`config.mk`:
```
export PLATFORM = asap7
export DESIGN_NAME = gpr_file
export DESIGN_NICKNAME = d
export VERILOG_FILES = /design/src/rtl/gpr_file.sv
export SDC_FILE = /design/constraint.sdc
export NUM_CORES = 1
export LEC_CHECK = 0
export BUFFER_PORTS_ARGS = -buffer_cell BUFx2_ASAP7_75t_R
export CAP_MARGIN = 25
export CORE_UTILIZATION = 40
export CORNER = BC
export DETAILED_ROUTE_END_ITERATION = 6
export GPL_TIMING_DRIVEN = 0
export PLACE_DENSITY = 0.63
export SYNTH_ARGS = -nofsm -noshare
export SYNTH_HDL_FRONTEND = slang
export SYNTH_SLANG_ARGS = --single-unit
```
`constraint.sdc`:
```
# times in ps, capacitances in fF
create_clock -name clk -period 160 [get_ports clk]
set_input_delay 32 -clock clk [delete_from_list [all_inputs] [get_ports clk]]
set_output_delay 32 -clock clk [all_outputs]
set_load 2 [all_outputs]
```
`src/rtl/gpr_file.sv`:
```
// Two-read, one-write register file with registered read ports and synchronous clear.
// Define GPR_FILE_BYPASS_EN to forward same-edge write data to a matching read.
module gpr_file #(
  parameter int WIDTH = 24,
  parameter int DEPTH = 8,
  localparam int AW = $clog2(DEPTH)
) (
  input  logic             clk,
  input  logic             rst_n,
  input  logic             wr_en,
  input  logic [AW-1:0]    wr_addr,
  input  logic [WIDTH-1:0] wr_data,
  input  logic             clr,
  input  logic             rd0_en,
  input  logic [AW-1:0]    rd0_addr,
  input  logic             rd1_en,
  input  logic [AW-1:0]    rd1_addr,
  output logic [WIDTH-1:0] rd0_data,
  output logic [WIDTH-1:0] rd1_data,
  output logic             rd0_valid,
  output logic             rd1_valid
);

  logic [WIDTH-1:0] regs_q [DEPTH];
  logic [WIDTH-1:0] regs_d [DEPTH];
  logic [WIDTH-1:0] rd0_data_q, rd0_data_d;
  logic [WIDTH-1:0] rd1_data_q, rd1_data_d;
  logic             rd0_valid_q, rd1_valid_q;
  logic [WIDTH-1:0] rd0_val, rd1_val;

  // clr wins over a write at the same edge; the write is simply lost.
  always_comb begin
    for (int i = 0; i < DEPTH; i++) regs_d[i] = regs_q[i];
    if (clr) begin
      for (int i = 0; i < DEPTH; i++) regs_d[i] = '0;
    end else if (wr_en) begin
      regs_d[wr_addr] = wr_data;
    end
  end

`ifdef GPR_FILE_BYPASS_EN
  logic wr_live;
  assign wr_live = wr_en & ~clr;
  assign rd0_val = (wr_live && (rd0_addr == wr_addr)) ? wr_data : regs_q[rd0_addr];
  assign rd1_val = (wr_live && (rd1_addr == wr_addr)) ? wr_data : regs_q[rd1_addr];
`else
  assign rd0_val = regs_q[rd0_addr];
  assign rd1_val = regs_q[rd1_addr];
`endif

  // Read handshake: rdN_en sampled at an edge yields rdN_valid=1 for exactly the
  // following cycle with rdN_data; with no request valid drops and data holds.
  always_comb begin
    rd0_data_d = rd0_en ? rd0_val : rd0_data_q;
    rd1_data_d = rd1_en ? rd1_val : rd1_data_q;
  end

  always_ff @(posedge clk or negedge rst_n) begin
    if (!rst_n) begin
      for (int i = 0; i < DEPTH; i++) regs_q[i] <= '0;
      rd0_data_q  <= '0;
      rd1_data_q  <= '0;
      rd0_valid_q <= 1'b0;
      rd1_valid_q <= 1'b0;
    end else begin
      for (int i = 0; i < DEPTH; i++) regs_q[i] <= regs_d[i];
      rd0_data_q  <= rd0_data_d;
      rd1_data_q  <= rd1_data_d;
      rd0_valid_q <= rd0_en;
      rd1_valid_q <= rd1_en;
    end
  end

  assign rd0_data  = rd0_data_q;
  assign rd1_data  = rd1_data_q;
  assign rd0_valid = rd0_valid_q;
  assign rd1_valid = rd1_valid_q;

endmodule

```
# Yosys cells after proc, flatten, opt, wreduce, memory -nomap -nowiden
# Index checks and enable logic that the tools add are counted.
[word_totals] reg_bits=242
[op_classes] order_cmp=4 muxes=11 bitwise_logic=3 reduce_logical=2
[ops] operator="192-bit two-way mux" count=2
[ops] operator="192-bit bitwise mux" count=1
[ops] operator="24-bit binary-select mux with 3-bit select" count=2
[ops] operator="24-bit two-way mux" count=5
[ops] operator="24-bit demux with 3-bit select" count=1
[ops] operator="4-bit >= comparator, second input constant" count=3
[ops] operator="3-bit inverter with 4-bit output" count=3
[ops] operator="4-bit by 1-bit < comparator with 1-bit output, second input constant" count=1
[ops] operator="2-bit nonzero test" count=1
[ops] operator="1-bit logical AND" count=1

# Depth between registers and ports, before layout
# Gate-level depths: netlist of run 1.
[depth] ltp_word=8 depth_mapped=6 mapped_depth_nobuf=4

# Worst setup path before layout of run 1
# OpenSTA, ideal clock, no wires.
[synth_timing] path_type="input port to flip-flop" start="in wr_en" end="reg regs_q[185] (netlist bit)" arrival_ps=125.1 slack_ps=20.1 stages=5 cell_sequence="INVx2 OR4x1 BUFx2 NAND2x1 OA211x2"
[synth_via] elab_chain_cells=1
[synth_rtl] element="from (decl)" line_no="10" rtl="input logic wr_en,"
[synth_rtl] element="2-bit nonzero test (no line)"
[synth_rtl] element="to (decl)" line_no="24" rtl="logic [WIDTH-1:0] regs_q [DEPTH];"
# No other way between the ends.
# A chain may end at the register's enable or synchronous reset.

# Worst setup path after layout of run 1
[layout_timing] start="reg rd0_data_q[13], in the netlist rd0_data[13]" end="out rd0_data[13]"
[layout_lines] element="from (decl)" line_no="26" rtl="logic [WIDTH-1:0] rd0_data_q, rd0_data_d;"
[layout_lines] element="from (signal assigned)" line_no="67" rtl="rd0_data_q <= rd0_data_d;"
[layout_lines] element="to (decl)" line_no="18" rtl="output logic [WIDTH-1:0] rd0_data,"
# No word-level cell between the ends.

==> results of run 1 <==
## worst max-delay path: cells and delay by family, from the launching register on
kind / cells / cell delay (ps)
DFF: 1 / 50
buffers and inverters: 2 / 25
## area by class of cell
class,count,area (sq um),area share
well taps,168,4.90,0.0198
flip-flops and latches,242,91.7,0.370
plain buffers,129,12.8,0.0518
multi-input cells,978,100,0.405
inverters,154,6.75,0.0272
repair buffers,173,14.9,0.0600
tie cells,242,10.6,0.0427
clock buffers,24,5.86,0.0236
clock inverters,1,0.0729,0.000294
## power breakdown
group	total, mW	switching, mW	internal (mW)
Combinational	1.16	0.628	0.528
Clock	1.83	0.823	1.01
Sequential	1.68	0.103	1.58
Total	4.67	1.55	3.12
## final timing paths
check | depth (start not counted) | end | slack [ps] | start
setup / recovery | 2 | rd0_data[13] | -11 | rd0_data[13]$_DFFE_PN0P_
hold / removal | 4 | rd1_data[11]$_DFFE_PN0P_ | 0.02 | rst_n
setup reg to reg | 4 | rd1_data[23]$_DFFE_PN0P_ | 20 | regs_q[167]$_DFFE_PN0P_
hold reg to reg | 2 | rd0_data[4]$_DFFE_PN0P_ | 54 | rd0_data[4]$_DFFE_PN0P_
max in group asynchronous | 6 | regs_q[26]$_DFFE_PN0P_ | 33 | rst_n
min in group clk | 4 | rd0_valid$_DFF_PN0_ | 5 | rd0_en
## flip-flops by register name (all words and copies together), names as in the netlist
| signal | flops |
|---|---|
| rd1_data | 24 |
| rd0_data | 24 |
| regs_q | 192 |
| rd0_valid | 1 |
| rd1_valid | 1 |
## metal layers
metal  share of wire  up-vias  global-route usage
M3              0.49     1456               0.253
M6                 0        0                   0
M4              0.14      128              0.0360
M5             0.024        4              0.0213
M7                 0        -                   0
M2              0.35     9642               0.292
M1                 -     5728                   -
## logic make-up (layout without fill, tap and decap cells)
family | count (synthesis) | in the layout | synth area share
buffers and inverters | 283 | 481 | 0.0925
flip-flops | 242 | 242 | 0.433
AO/OA/AOI/OAI | 528 | 528 | 0.288
other | 1 | 242 | 0.000207
AND/OR/NAND/NOR | 450 | 450 | 0.186
## placed cells by master, fill, tap and decap left out
cell,instances
NAND2x1,338
OA211x2,288
DFFASRHQNx1,242
TIEHIx1,242
AO21x1,192
INVx1,153
BUFx2,146
BUFx3,124
NOR2x1,100
OA31x2,48
BUFx16f,15
BUFx6f,11
BUFx12f,10
BUFx4f,9
BUFx8,8
OR3x1,4
AND2x2,4
OR4x1,3
BUFx12,2
INVx2,1
OR2x2,1
INVx3,1
BUFx5,1
## repair_timing
item	in CTS	in global routing
resized for setup	48	2
setup buffers	38	13
hold buffers	33	0
endpoints found under the hold margin	238	0
setup endpoints to repair	48	50
==> results.yml, run 1 <==
outcome:
  status: "finished with violations"
  violations: "setup timing"
yosys:
  synth.area.top_cells: "DFFASRHQNx1 43%, OA211x2 16%, NAND2x1 14%"
  ys_seq_area_frac: 0.433
  syn_area_per_cell_sq_um: 0.141
  ys_async_sr_fraction: 1.00
  synth_seq_cells: 242
  syn-instance-count: 1504
  yosys.area.top_type_share: 0.433
  ys.flop_type: "DFFASRHQNx1"
  synth_common_cells: "338 x NAND2x1, 288 x OA211x2, 242 x DFFASRHQNx1"
  yosysTopAreaCell: "DFFASRHQNx1"
  synth.distinct_cells: 18
  netlist_area_sq_um: 212
  ys.warnings.count: 1
  yosysMostFrequentCell: "NAND2x1"
floorplan:
  die-area_sq_um: 625
  initial_core_util: 0.407
  core-area_sq_um: 521
  dieHeight_um: 25.0
  rows: 84
  ios: 89
  dieWidth_um: 25.0
flow_run:
  max-cap-violations: 0
detailed_routing:
  drc: 0
  m2_length_um: 2270
  drtIter0Drc: 490
  post_drt_wl_per_cell_um: 3.06
  num_vias: 17000
  ant_nets: 0
  post_drt_via_cell_ratio: 8.03
  wl_m3_um: 3150
  firstDrtPassIters: 4
  wl_m4_um: 883
  wirelength_um: 6460
pwr:
  ir_worst_vdd_uv: 7700
  power_mw: 4.67
  powerDensity_mw_per_mm2: 18800
  p_leak_nw: 129
placed_design:
  place_hpwl_um: 4520
  place_area_sq_um: 234
  placedCellCount: 2002
  port_buffers: 86
  gp_congestion: 0.593
  dpl_worst_slack_ps: -28.2
critical_path:
  end_kind: "output pin"
  cp_cell_sequence: "INVx1 -> BUFx3"
  cp.required_ps: 128
  max_stage_delay_ps: 50
  critPathKind: "reg -> out"
  start_kind: "flip-flop"
  critPathArrivalTime_ps: 139
  critPathSlowestCell: "DFFASRHQNx1"
  critPathMaxFanout: 2
cells_and_area:
  nFillCells: 2664
  finish.utilization: 0.476
  nets: 1974
  syn2layout_area_growth_pct: 17.1
  design_area_sq_um: 248
  diodes: 0
  drive_gt1_frac: 0.344
  fin_cells: 2111
sta:
  slew_headroom: 0.346
  whs_ps: 0.0195
  fin_crit_ps: 171
  rsz0062_at_grt: "true"
  drv_slew: 0
  tightest_slew_ps: 209
  setup_violations: 45
  fin_crit_sh: 1.07
  clock_skew_ps: 5.80
  hold_viol_final: 0
  setup_tns_ps: -218
  fin_ws_ps: -11.4
  fmax_mhz: 5830
min_path:
  hold_class: "in -> async"
grt:
  grt_pass1_wl_um: 9220
  grt_max_degree: 73
  grt.overflow.total: 0
  grt_usage: 0.123
  first_global_vias: 14700
clock_network:
  root_buffer: "BUFx8"
  tritoncts: "done"
  insertion_delay_ps: 65
  cts_buffer_depth: 3
  htreeDepth: 1
  cts_sinks: 242
  path_clk_slew_ps: 13
  cts-buffers-inserted: 15
No activity file was read; power rests on OpenSTA's default activity.
==> run 2, diff against run 1 <==
Settings changed: CORE_UTILIZATION 40 to 41, PLACE_DENSITY 0.63 to 0.64.
==> run 2 against run 1 <==
Compared with the run above:
- via count down 0.11%
- combinational power about the same
- count of clock-buffer cells in the layout up 1
- routed wire length up 0.45%
- cell count up 0.19%
- sequential power about the same
- register-to-register slack about the same
- clock skew up 0.93 ps
- largest cell class unchanged
- critical endpoint is now rd0_data[14]
- total power up 4.0%
- the run still ends with setup timing unresolved
- sequential share of layout area down 0.18 points
- die area down 2.3%
==> results.yml, run 2 (synthesis gave the netlist of run 1 again) <==
sta:
  fin_crit_ps: 172
  clock_skew_ps: 6.73
  tightest_slew_ps: 180
  fin_ws_ps: -11.9
  whs_ps: 4.99
  setup_violations: 48
  fmax_mhz: 5820
  fin_crit_sh: 1.07
  slew_headroom: 0.438
  setup_tns_ps: -255
  hold_viol_final: 0
  drv_slew: 0
  rsz0062_at_grt: "true"
cells_and_area:
  drive_gt1_frac: 0.346
  diodes: 0
  nFillCells: 2675
  nets: 1978
  final_cell_mix: "338 x NAND2x1, 288 x OA211x2, 242 x DFFASRHQNx1, 242 x TIEHIx1, 192 x AO21x1"
  largest_register_ffs: 192
  regMostFlops: "regs_q"
  syn2layout_area_growth_pct: 17.7
  layout_commonest_cell: "NAND2x1"
critical_path:
  critPathMaxFanout: 2
  end_kind: "output pin"
  cp_cell_sequence: "INVx1 -> BUFx3"
  critPathArrivalTime_ps: 140
  cpLargestDelayFamily: "flip-flops"
  critPathKind: "reg -> out"
  max_stage_delay_ps: 48
  path_buf_inv: 2
  cp.required_ps: 128
  start_kind: "flip-flop"
  critPathSlowestCell: "DFFASRHQNx1"
detailed_routing:
  firstDrtPassIters: 4
  ant_nets: 0
  post_drt_via_cell_ratio: 8.01
  wirelength_um: 6490
  post_drt_wl_per_cell_um: 3.07
  wl_m4_um: 907
  wl_m3_um: 3170
  top_layer: "M6"
  drc: 0
  drtIter0Drc: 550
  num_vias: 16900
  m2_length_um: 2260
clock_network:
  tritoncts: "done"
  root_buffer: "BUFx8"
  path_clk_slew_ps: 17
  cts_sinks: 242
  cts-buffers-inserted: 16
  htreeDepth: 1
  insertion_delay_ps: 67
  cts_buffer_depth: 3
grt:
  grt_usage: 0.125
  grt_max_degree: 70
  first_global_vias: 14700
  grt.overflow.total: 0
  grt_pass1_wl_um: 9240
floorplan:
  dieWidth_um: 24.7
  initial_core_util: 0.416
  die-area_sq_um: 611
  rows: 83
  dieHeight_um: 24.7
  ios: 89
  core-area_sq_um: 508
pwr:
  swShare: 0.334
  seqPwrFrac: 0.346
  p_int_mw: 3.24
  comb_power_share: 0.239
  pwr-share-clk: 0.415
  ir_worst_vdd_uv: 8040
  p_sw_mw: 1.62
  powerDensity_mw_per_mm2: 19500
  p_leak_nw: 130
outcome:
  status: "finished with violations"
  violations: "setup timing"
flow_run:
  max-cap-violations: 0
min_path:
  hold_class: "in -> reg"
placed_design:
  place_hpwl_um: 4540
  port_buffers: 86
  gp_congestion: 0.609
-- run 2: path summary, 6_finish.rpt --
path / endpoint / startpoint / cells past startpoint / slack [ps]
max: rd0_data[14] / rd0_data[14]$_DFFE_PN0P_ / 2 / -12
min: regs_q[182]$_DFFE_PN0P_ / wr_data[14] / 3 / 5
max reg2reg: rd0_data[12]$_DFFE_PN0P_ / regs_q[156]$_DFFE_PN0P_ / 4 / 19
min reg2reg: regs_q[182]$_DFFE_PN0P_ / regs_q[182]$_DFFE_PN0P_ / 2 / 60
max in group asynchronous: rd0_data[5]$_DFFE_PN0P_ / rst_n / 4 / 77
min in group asynchronous: regs_q[127]$_DFFE_PN0P_ / rst_n / 4 / 6
-- run 2: power by group through the flow --
stage,combinational [mW],sequential [mW],clock [mW]
after global routing,1.20,1.69,2.08
after floorplan,0.725,1.71,0
after detailed placement,1.02,1.73,0
after CTS,1.13,1.69,2.02
after global placement,0.999,1.73,0
final,1.16,1.68,2.02
-- run 2: cell type report --
cell class              instances  area (sq um)  share of cell area
plain buffers                 129          12.8              0.0515
clock buffers                  25          6.39              0.0256
clock inverters                 3         0.569             0.00228
inverters                     154          6.75              0.0271
multi-input cells             978           100               0.403
flip-flops and latches        242          91.7               0.368
well taps                     166          4.84              0.0194
tie cells                     242          10.6              0.0425
repair buffers                176          15.1              0.0606
-- run 2: worst reg2reg max path, stage by stage (launching register included) --
cell and delay [ps]:
DFFASRHQNx1 53, NAND2x1 15, OA211x2 21, AO21x1 14, OA31x2 21
-- run 2: metrics by stage --
| step | instance area, sq um | util | setup slack [ps] | power [mW] | instances |
|---|---|---|---|---|---|
| 3_5_place_dp | 234 | 0.461 | -26.9 | 2.74 | 2000 |
| 3_3_place_gp | 233 | 0.459 | -203 | 2.73 | 1997 |
| 5_1_grt | 249 | 0.490 | -17.2 | 4.97 | 2115 |
| 2_1_floorplan | 222 | - | 20.1 | 2.43 | 1745 |
| 6_report | 249 | 0.490 | -11.9 | 4.86 | 2115 |
| 4_1_cts | 248 | 0.489 | -16.0 | 4.84 | 2106 |
-- run 2: metal layers --
layer / vias up / track usage
M6: 0 / 0
M7: - / 0
M3: 1479 / 0.257
M2: 9582 / 0.294
M5: 4 / 0.0218
M1: 5738 / -
M4: 136 / 0.0367
-- run 2: what timing repair did --
| action | CTS | global route |
|---|---|---|
| gates resized for setup | 50 | 0 |
| gates cloned | 0 | 0 |
| setup buffers | 43 | 9 |
| hold buffers | 35 | 0 |
| endpoints found under the hold margin | 239 | 0 |
| setup endpoints to repair | 50 | 50 |
